## src/rtl/fifo_pkg.sv

```systemverilog
// Shared async-FIFO pointer types and Gray/binary helpers.
// Helpers work on a fixed 32-bit container, so callers zero-extend narrower pointers and cast the result back.
// Zero-extension is harmless: the leading zero Gray bits decode to leading zero binary bits.
package fifo_pkg;

  localparam int PTR_WIDTH_DFLT = 9;
  localparam int FIFO_DEPTH     = 1 << PTR_WIDTH_DFLT;
  localparam int PTR_MAX_W      = 32;

  // Pointer type for the default geometry (address bits plus the wrap bit).
  typedef logic [PTR_WIDTH_DFLT:0] ptr_t;

  // Prefix XOR from the MSB down.
  function automatic logic [PTR_MAX_W-1:0] gray2bin(input logic [PTR_MAX_W-1:0] g);
    logic [PTR_MAX_W-1:0] b;
    b[PTR_MAX_W-1] = g[PTR_MAX_W-1];
    for (int i = PTR_MAX_W-2; i >= 0; i--) begin
      b[i] = b[i+1] ^ g[i];
    end
    return b;
  endfunction

  function automatic logic [PTR_MAX_W-1:0] bin2gray(input logic [PTR_MAX_W-1:0] b);
    return b ^ (b >> 1);
  endfunction

  function automatic int popcount(input logic [PTR_MAX_W-1:0] v);
    int n;
    n = 0;
    for (int i = 0; i < PTR_MAX_W; i++) begin
      n += int'(v[i]);
    end
    return n;
  endfunction

endpackage

```

## src/rtl/w2r_ptr_sync_lvl_chain.sv

```systemverilog
// sync_chain: plain multi-flop CDC synchroniser, usable in either pointer direction.
// Latency: STAGES clock edges from i_d to o_q; o_q_pre is the value that o_q takes on the next edge.
// There is no logic between the stages, and every stage resets asynchronously to 0.
module sync_chain #(
  parameter int WIDTH  = 10,
  parameter int STAGES = 2
) (
  input  logic             i_clk,
  input  logic             i_rst_n,
  input  logic [WIDTH-1:0] i_d,
  output logic [WIDTH-1:0] o_q,
  output logic [WIDTH-1:0] o_q_pre
);

  logic [WIDTH-1:0] r_stage [STAGES];

  // Shift the asynchronous input through the flop chain.
  always_ff @(posedge i_clk or negedge i_rst_n) begin
    if (!i_rst_n) begin
      for (int i = 0; i < STAGES; i++) begin
        r_stage[i] <= '0;
      end
    end else begin
      r_stage[0] <= i_d;
      for (int i = 1; i < STAGES; i++) begin
        r_stage[i] <= r_stage[i-1];
      end
    end
  end

  assign o_q     = r_stage[STAGES-1];
  assign o_q_pre = r_stage[STAGES-2];

endmodule

```

## src/rtl/w2r_ptr_sync_lvl.sv

```systemverilog
// w2r_ptr_sync_lvl: the read-domain receiver for the write Gray pointer. It synchronises the pointer, decodes it to binary, and derives the fill level and the empty and almost-empty flags.
// Latency: wptr_gray reaches wptr_sync_gray/bin after SYNC_STAGES rclk edges. The level and flags are registered from the *_next values.
// No backpressure. Optional macro GRAY_CHECK_EN adds a sticky multi-bit-step detector on the synchronised pointer.
module w2r_ptr_sync_lvl
  import fifo_pkg::*;
#(
  parameter int ptr_width     = 9,
  parameter int SYNC_STAGES   = 2,
  parameter int AEMPTY_THRESH = 4
) (
  input  logic               rclk,
  input  logic               r_rst_n,
  input  logic [ptr_width:0] wptr_gray,
  input  logic [ptr_width:0] rptr_bin_next,
  output logic [ptr_width:0] wptr_sync_gray,
  output logic [ptr_width:0] wptr_sync_bin,
  output logic [ptr_width:0] rd_level,
  output logic               rempty,
  output logic               almost_empty,
  output logic               lvl_err,
  output logic               sync_err
);

  localparam int             PW       = ptr_width + 1;
  localparam logic [PW-1:0]  DEPTH_V  = {1'b1, {ptr_width{1'b0}}};
  localparam logic [PW-1:0]  THRESH_V = PW'(AEMPTY_THRESH);

  if (SYNC_STAGES < 2 || SYNC_STAGES > 4) begin : g_bad_stages
    $error("w2r_ptr_sync_lvl: SYNC_STAGES must be 2..4");
  end
  if (AEMPTY_THRESH < 1 || AEMPTY_THRESH > (1 << ptr_width) - 1) begin : g_bad_thresh
    $error("w2r_ptr_sync_lvl: AEMPTY_THRESH out of range");
  end

  logic [PW-1:0] w_sync_gray;
  logic [PW-1:0] w_gray_next;
  logic [PW-1:0] w_bin_next;
  logic [PW-1:0] w_lvl_raw;
  logic [PW-1:0] w_lvl_next;
  logic          w_overrun;

  logic [PW-1:0] r_wptr_sync_bin;
  logic [PW-1:0] r_rd_level;
  logic          r_rempty;
  logic          r_aempty;
  logic          r_lvl_err;

  sync_chain #(
    .WIDTH  (PW),
    .STAGES (SYNC_STAGES)
  ) u_sync (
    .i_clk   (rclk),
    .i_rst_n (r_rst_n),
    .i_d     (wptr_gray),
    .o_q     (w_sync_gray),
    .o_q_pre (w_gray_next)
  );

  // Decode the value that is about to enter the last stage, so the binary pointer lands in the same cycle as the Gray one.
  assign w_bin_next = PW'(gray2bin(PTR_MAX_W'(w_gray_next)));

  // The modulo subtraction covers pointer wrap. Any result above DEPTH means a read overran the write pointer or a pointer was corrupted.
  assign w_lvl_raw  = w_bin_next - rptr_bin_next;
  assign w_overrun  = (w_lvl_raw > DEPTH_V);
  assign w_lvl_next = w_overrun ? DEPTH_V : w_lvl_raw;

  // Register the decoded pointer, the level and the flags from their next-state values.
  always_ff @(posedge rclk or negedge r_rst_n) begin
    if (!r_rst_n) begin
      r_wptr_sync_bin <= '0;
      r_rd_level      <= '0;
      r_rempty        <= 1'b1;
      r_aempty        <= 1'b1;
      r_lvl_err       <= 1'b0;
    end else begin
      r_wptr_sync_bin <= w_bin_next;
      r_rd_level      <= w_lvl_next;
      r_rempty        <= (w_lvl_next == '0);
      r_aempty        <= (w_lvl_next <= THRESH_V);
      r_lvl_err       <= r_lvl_err | w_overrun;
    end
  end

`ifdef GRAY_CHECK_EN
  logic r_sync_err;

  // The last chain stage already holds the previous synchronised value, so comparing it with the incoming value needs no extra history flop.
  // After reset that previous value is 0.
  always_ff @(posedge rclk or negedge r_rst_n) begin
    if (!r_rst_n) begin
      r_sync_err <= 1'b0;
    end else if (popcount(PTR_MAX_W'(w_gray_next ^ w_sync_gray)) > 1) begin
      r_sync_err <= 1'b1;
    end
  end

  assign sync_err = r_sync_err;
`else
  assign sync_err = 1'b0;
`endif

  assign wptr_sync_gray = w_sync_gray;
  assign wptr_sync_bin  = r_wptr_sync_bin;
  assign rd_level       = r_rd_level;
  assign rempty         = r_rempty;
  assign almost_empty   = r_aempty;
  assign lvl_err        = r_lvl_err;

endmodule

```

## config.mk

```make
export PLATFORM = asap7
export DESIGN_NAME = w2r_ptr_sync_lvl
export DESIGN_NICKNAME = d
export VERILOG_FILES = /design/src/rtl/fifo_pkg.sv /design/src/rtl/w2r_ptr_sync_lvl_chain.sv /design/src/rtl/w2r_ptr_sync_lvl.sv
export SDC_FILE = /design/constraint.sdc
export NUM_CORES = 1
export LEC_CHECK = 0
export ABC_CLOCK_PERIOD_IN_PS = 1220
export BUFFER_PORTS_ARGS = -buffer_cell BUFx2_ASAP7_75t_R
export CORE_MARGIN = 1.2
export CORE_UTILIZATION = 45
export CORNER = WC
export CTS_BUF_LIST = BUFx8_ASAP7_75t_R
export DETAILED_ROUTE_END_ITERATION = 8
export HOLD_SLACK_MARGIN = 15.0
export PLACE_DENSITY_LB_ADDON = 0.1
export REMOVE_ABC_BUFFERS = 1
export SYNTH_ARGS = -nofsm -noshare
export SYNTH_HDL_FRONTEND = slang
export SYNTH_SLANG_ARGS = --single-unit
```

## constraint.sdc

```tcl
# times in ps, capacitances in fF
create_clock -name rclk -period 1220 [get_ports rclk]
set_input_delay 0 -clock rclk [delete_from_list [all_inputs] [get_ports rclk]]
set_output_delay 0 -clock rclk [all_outputs]
set_load 1 [all_outputs]
```

==> results.toml, run 1 <==
[worst_setup_path]
crit_type = "reg -> reg"
r2r-end = "almost_empty"
r2r_setup_slack_ps = 294
cp.required_ps = 1257
crit_path_end_kind = "flip-flop"
regToRegStartpoint = "u_sync.o_q_pre[9]"
crit_fanout = 19
critPathLaunchType = "flip-flop"
rr_worst_depth = 14
worst_ep_arrival_time_ps = 963

[final_layout]
antenna_cells = 0
fillers = 502
nNetsFinal = 447
fin_cells = 493
drive_gt1_frac = 0.473
area_growth_pct = 27.0

[synthesis]
synth_comb_area_leader = "simple AND/OR/NAND/NOR gates"
async_flop_share = 1.00
synth_xor_xnor_area_share = 0.135
yosys.area_share.simple = 0.218
synth.distinct_cells = 38
ys_seq_area_frac = 0.390
synthTopCellsByArea = "DFFASRHQNx1 (39%), XNOR2x2 (11%), INVx1 (5.8%)"
ys.flop_type = "DFFASRHQNx1"
synth_compound_area_frac = 0.162
synthAdderAreaFrac = 0.00500
syn_inst = 288
synth.top_cell.area_share = 0.390
yosys_warnings = 1
syn_avg_cell_area_um2 = 0.142
yosysTopAreaCell = "DFFASRHQNx1"
ys_ff_latch = 42
synth_area_um2 = 40.8

[clock_tree]
cts_root_buf = "BUFx8"
cts_made_buffers = 5
cts_tree = "done"
clk_path_buf_depth = 2
hold_buffers = 44
cts_sinks = 42
cts_setup_buffers = 0
cts.clk_slew.worst_paths_ps = 25
clock_latency_ps = 68
cts_resized = 0
htree_levels = 2

[routing]
ant_nets = 0
drt-pass1-iter-count = 3
vias = 2843
dr_wl_m3_um = 359
drc = 0
m2_length_um = 264
drtIter0Drc = 71
routed_wl_um = 727
wl_m4_um = 64
post_drt_wl_per_cell_um = 1.47
vias_per_cell = 5.77

[power]
power.density_nw_per_um2 = 2290
p_sw_mw = 0.0409
intPower_mw = 0.0774
power_switching_share = 0.344
p_clk_frac = 0.184
pwr-share-comb = 0.499
leakagePower_nw = 476
peakVddDrop_v = 0.000774
seq_power_share = 0.317

[timing]
maxSlewViolCount = 0
final.min_clock_period_ps = 926
grt_setup_unrepaired = "no"
setup_ws_ps = 294
tns_ps = 0
maxSlewHeadroom = 0.515
finalCritPeriodShare = 0.759
worst_slew_pin_slew_ps = 155
finalSetupViolCount = 0
fmax_ghz = 1.08
fin_skew_ps = 3.68
final_hold_viol_count = 0

[placed_design]
pre_cts_slack_ps = 298
io_buffers = 54
place_hpwl_um = 578
gp_congestion = 0.545
dpl.cell_count = 441

[die]
core-area_um2 = 86.8
die_h_um = 11.9
die_w_um = 11.9
die_area_um2 = 142
initial_core_util = 0.471
io_pins = 56
num_rows = 34

[global_route]
grt_use_total = 0.0654
grt_pass1_wl_um = 1210
grt_max_degree = 24
grt_pass1_vias = 2803
grt_overflow = 0

[min_path]
hold_class = "in -> async"

[status]
status = "finished clean"

[flow_run]
max_cap_violations = 0
==> metrics by stage <==
step	power [mW]	hold WS, ps	instance area (um2)	util
after global routing	0.124	22.6	51.9	0.598
after floorplan	0.0834	-42.8	41.6	-
final	0.119	20.1	51.9	0.598
after global placement	0.0960	6.85	47.6	0.549
after detailed placement	0.0963	6.90	47.6	0.549
after CTS	0.120	21.1	51.9	0.598
==> layout make-up <==
class,count,area (um2),share of cell area
clock buffers,5,0.875,0.0169
clock inverters,3,0.160,0.00309
inverters,58,2.62,0.0506
multi-input cells,175,21.2,0.409
flip-flops and latches,42,15.9,0.307
well taps,68,1.98,0.0382
tie cells,43,1.88,0.0363
repair buffers,99,7.22,0.139
==> cell usage after synthesis (3+ instances only) <==
cell          n
AO32x1        3
DFFASRHQNx1  42
AND3x1       13
XNOR2x1       3
NAND3x1       4
XNOR2x2      28
NOR3x1        4
NAND2x1       6
OA211x2      13
AND5x1        5
AO21x1        9
NOR2x1        5
OR3x1        15
INVx1        54
OA21x2        3
AO211x2       6
OR4x1         4
BUFx2         9
OA31x2        3
AO221x1       4
AND2x2       21
XOR2x2        3
OR2x2        12
==> worst max-delay path, stage by stage (launching register included) <==
cell and delay, ps:
DFFASRHQNx1 112, XNOR2x1 54, XNOR2x2 106, INVx3 58
XNOR2x2 79, XNOR2x2 58, FAx1 53, INVx1 35
OR2x2 43, OA222x2 45, AO22x1 39, OA211x2 65
XNOR2x2 51, NOR3x1 26, AND5x1 63
==> flip-flops by register name, summed over array words and instances, names as in the netlist <==
| register | count |
|---|---|
| wptr_sync_bin | 10 |
| rempty | 1 |
| almost_empty | 1 |
| u_sync.o_q | 9 |
| lvl_err | 1 |
| u_sync.o_q_pre | 10 |
| rd_level | 10 |
==> power by group through the flow <==
stage / registers [mW] / logic (mW) / clock network [mW]
6_report: 0.0376 / 0.0592 / 0.0219
3_5_place_dp: 0.0383 / 0.0580 / 0
5_1_grt: 0.0379 / 0.0632 / 0.0233
2_1_floorplan: 0.0380 / 0.0454 / 0
3_3_place_gp: 0.0382 / 0.0577 / 0
4_1_cts: 0.0377 / 0.0599 / 0.0224
==> cell families after synthesis <==
logic type,Yosys count
XOR/XNOR,34
buffers and inverters,69
adder cells (fa/ha/maj),1
AND/OR/NAND/NOR,92
AO/OA/AOI/OAI,48
other,2
flip-flops,42
==> metal layers <==
metal	share of wire	global-route usage
M2	0.36	0.131
M3	0.49	0.140
M4	0.088	0.0256
M5	0.054	0.0208
M6	0	0
M7	0	0
==> worst max path at each step <==
| stage | slack [ps] | cells past startpoint | to | startpoint |
|---|---|---|---|---|
| finish | 294 | 14 | almost_empty | u_sync.o_q_pre[9] |
| global route | 262 | 14 | almost_empty | u_sync.o_q_pre[9] |
| CTS | 297 | 14 | almost_empty | u_sync.o_q_pre[9] |
| detailed placement | 298 | 14 | almost_empty | u_sync.o_q_pre[9] |
| global placement | 311 | 14 | rempty | u_sync.o_q_pre[9] |
| floorplan | 348 | 14 | rempty | u_sync.o_q_pre[7] |
==> cells in the final DEF (no fill, tap or decap), types with 6 or more instances in the layout <==
cell type,instances
AND2x2,21
AND3x1,13
AO211x2,6
AO21x1,9
BUFx2,99
DFFASRHQNx1,42
INVx1,56
NAND2x1,6
OA211x2,13
OR2x2,12
OR3x1,15
TIEHIx1,42
XNOR2x2,28
Power figures use the tool's default switching activity.
==> run 2, diff against run 1 <==
--- a/config.mk
+++ b/config.mk
@@ -5,7 +5,8 @@
 export SDC_FILE = /design/constraint.sdc
 export NUM_CORES = 1
 export LEC_CHECK = 0
-export ABC_CLOCK_PERIOD_IN_PS = 1220
+export ABC_AREA = 1
+export ABC_CLOCK_PERIOD_IN_PS = 780
 export BUFFER_PORTS_ARGS = -buffer_cell BUFx2_ASAP7_75t_R
 export CORE_MARGIN = 1.2
 export CORE_UTILIZATION = 45
==> constraint.sdc (replaced) <==
# times in ps, capacitances in fF
create_clock -name rclk -period 780 [get_ports rclk]
set_input_delay 0 -clock rclk [delete_from_list [all_inputs] [get_ports rclk]]
set_output_delay 0 -clock rclk [all_outputs]
set_load 1 [all_outputs]
==> run 2 against run 1 <==
Effect of this change: the flow now finishes with violations (negative setup slack); global-route usage is 0.16 points higher; cell area grew 6.0%; power rose by 35%; largest power group unchanged; non-clock buffer count grew 70; critical endpoint is now rd_level[5]; critical path depth rose by 5; critical path type unchanged; combinational power grew 22%; flip-flop and latch count stayed put.
==> results.toml, run 2 <==
[status]
status = "finished, violations left"
violations = "negative setup slack"

[routing]
dr_wl_m3_um = 365
wl_m4_um = 55
m2_length_um = 246
routed_wl_um = 700
vias = 2937
drtIter0Drc = 57
ant_nets = 0
drc = 0
highest-signal-layer = "M5"
vias_per_cell = 5.30
drt-pass1-iter-count = 2
post_drt_wl_per_cell_um = 1.26

[worst_setup_path]
cp.required_ps = 819
regToRegStartpoint = "u_sync.o_q_pre[8]"
crit_fanout = 5
crit_type = "reg -> reg"
startpoint = "u_sync.o_q_pre[8]"
critPathLaunchType = "flip-flop"
worst_ep_arrival_time_ps = 859
crit_path_end_kind = "flip-flop"

[synthesis]
syn_inst = 281
ys_seq_area_frac = 0.419
synthTopCellsByCount = "INVx1 (58), DFFASRHQNx1 (42), AOI21x1 (38)"
ys.flop_type = "DFFASRHQNx1"
ys_ff_latch = 42
yosys_warnings = 1
synth_area_um2 = 38.0
syn_avg_cell_area_um2 = 0.135
yosysTopAreaCell = "DFFASRHQNx1"
synthTopCellsByArea = "DFFASRHQNx1 (42%), AOI21x1 (12%), OAI21x1 (10%)"
synth.top_cell.area_share = 0.419
synth.distinct_cells = 24
yosysMostFrequentCell = "INVx1"
async_flop_share = 1.00

[timing]
setup_ws_ps = -40.2
worst_slew_pin_slew_ps = 142
final.min_clock_period_ps = 820
finalSetupViolCount = 13
grt_setup_unrepaired = "yes"
hold_ws_ps = 18.4
maxSlewViolCount = 0
fin_skew_ps = 3.36
final_hold_viol_count = 0
fmax_ghz = 1.22
finalCritPeriodShare = 1.05
maxSlewHeadroom = 0.555

[clock_tree]
cts_made_buffers = 5
cts_sinks = 42
cts_root_buf = "BUFx8"
htree_levels = 2
cts.clk_slew.worst_paths_ps = 24
cts_tree = "done"
clock_latency_ps = 68
clk_path_buf_depth = 2

[power]
peakVddDrop_v = 0.000985
leakagePower_nw = 538
power.density_nw_per_um2 = 2930

[die]
core-area_um2 = 81.3
num_rows = 33
die_area_um2 = 134
die_h_um = 11.6
io_pins = 56
die_w_um = 11.6
initial_core_util = 0.467

[final_layout]
mostFrequentLayoutCells = "BUFx2 (159), INVx1 (58), DFFASRHQNx1 (42), TIEHIx1 (42), AOI21x1 (38)"
nNetsFinal = 510
fillers = 470
drive_gt1_frac = 0.455
area_growth_pct = 44.6
antenna_cells = 0
final_common_cell = "BUFx2"

[global_route]
grt_max_degree = 22
grt_use_total = 0.0670
grt_pass1_vias = 2838
grt_overflow = 0
grt_pass1_wl_um = 1200

[placed_design]
gp_congestion = 0.530
pre_cts_slack_ps = -65.9
place_hpwl_um = 568
io_buffers = 54

[min_path]
holdCritStartpoint = "rptr_bin_next[1]"
hold_class = "in -> reg"

[flow_run]
max_cap_violations = 0
==> run 2: cell count changes in the layout (fill, tap and decap cells not counted), moves of 5 or more <==
cell,change
AND2x2,-9
AND5x1,-5
AO211x2,-6
AOI21x1,+37
BUFx2,+60
BUFx3,+6
NOR2x1,+14
OA211x2,-13
OAI21x1,+32
OR2x2,-10
OR3x1,-15
XNOR2x2,-24
XOR2x2,+6
==> run 2: path summary, 6_finish.rpt <==
check / end / slack, ps / cells past startpoint
min reg2reg: u_sync.o_q[0] / 89 / 1
max in group asynchronous: rempty / 681 / 4
max reg2reg: rd_level[5] / -40 / 19
max: rd_level[5] / -40 / 19
min in group asynchronous: wptr_sync_bin[9] / 25 / 4
min: rd_level[1] / 18 / 4
==> run 2: cells by family after synthesis <==
group / after synthesis / synth area share
and+or+nand+nor: 61 / 0.154
AOI/OAI and AO/OA: 89 / 0.266
buffers and inverters: 73 / 0.0979
DFF: 42 / 0.419
adders and majority gates: 1 / 0.00537
xor gates and xnor gates: 13 / 0.0549
other: 2 / 0.00230
==> run 2: per-layer routing <==
layer  GRT usage  up-vias
M6             0        0
M1             -     1238
M5        0.0208        0
M7             0        -
M3         0.146      117
M4        0.0257       34
M2         0.134     1548
==> run 2: through the flow <==
step                power (mW)  cell area [um2]  utilization  TNS, ps  instances
CTS                      0.161             54.4        0.669     -406        548
floorplan               0.0960             38.8            -     -504        311
global route             0.167             55.0        0.676     -964        554
detailed placement       0.118             49.2        0.605     -637        489
global placement         0.118             49.2        0.605     -524        489
finish                   0.161             55.0        0.676     -416        554
==> run 2: timing repair <==
| action | in CTS | in global routing |
|---|---|---|
| pin swaps | 25 | 6 |
| endpoints found under the hold margin | 33 | 0 |
| hold buffers | 45 | 0 |
| gates resized for setup | 8 | 3 |
| setup buffers | 6 | 6 |
| setup endpoints to repair | 13 | 13 |
| gates cloned | 0 | 0 |
==> run 2: layout make-up <==
type | count | area, um2 | area share
Multi-Input combinational cell | 164 | 18.6 | 0.338
Sequential cell | 42 | 15.9 | 0.290
Clock buffer | 6 | 1.05 | 0.0191
Timing Repair Buffer | 169 | 12.7 | 0.231
Tap cell | 66 | 1.92 | 0.0350
Inverter | 62 | 2.80 | 0.0509
Tie cell | 43 | 1.88 | 0.0342
Clock inverter | 2 | 0.102 | 0.00186
==> run 2: power by group <==
group	internal (mW)	total, mW	switching [mW]
sequential	0.0489	0.0514	0.00241
combinational	0.0358	0.0725	0.0363
clock	0.0209	0.0369	0.0161
==> run 2: critical path: stages, from the launching register on <==
cell and delay (ps):
DFFASRHQNx1 119, BUFx2 50, AND2x2 35, OAI21x1 33, AOI21x1 34, OAI21x1 41, AOI21x1 37, OAI21x1 42
AOI21x1 33, BUFx6f 36, NOR2x2 16, XOR2x2 49, AOI21x1 24, OAI21x1 34, AOI21x1 29, XNOR2x2 65
NOR2x2 29, NAND3x2 24, INVx2 23, OA21x2 35
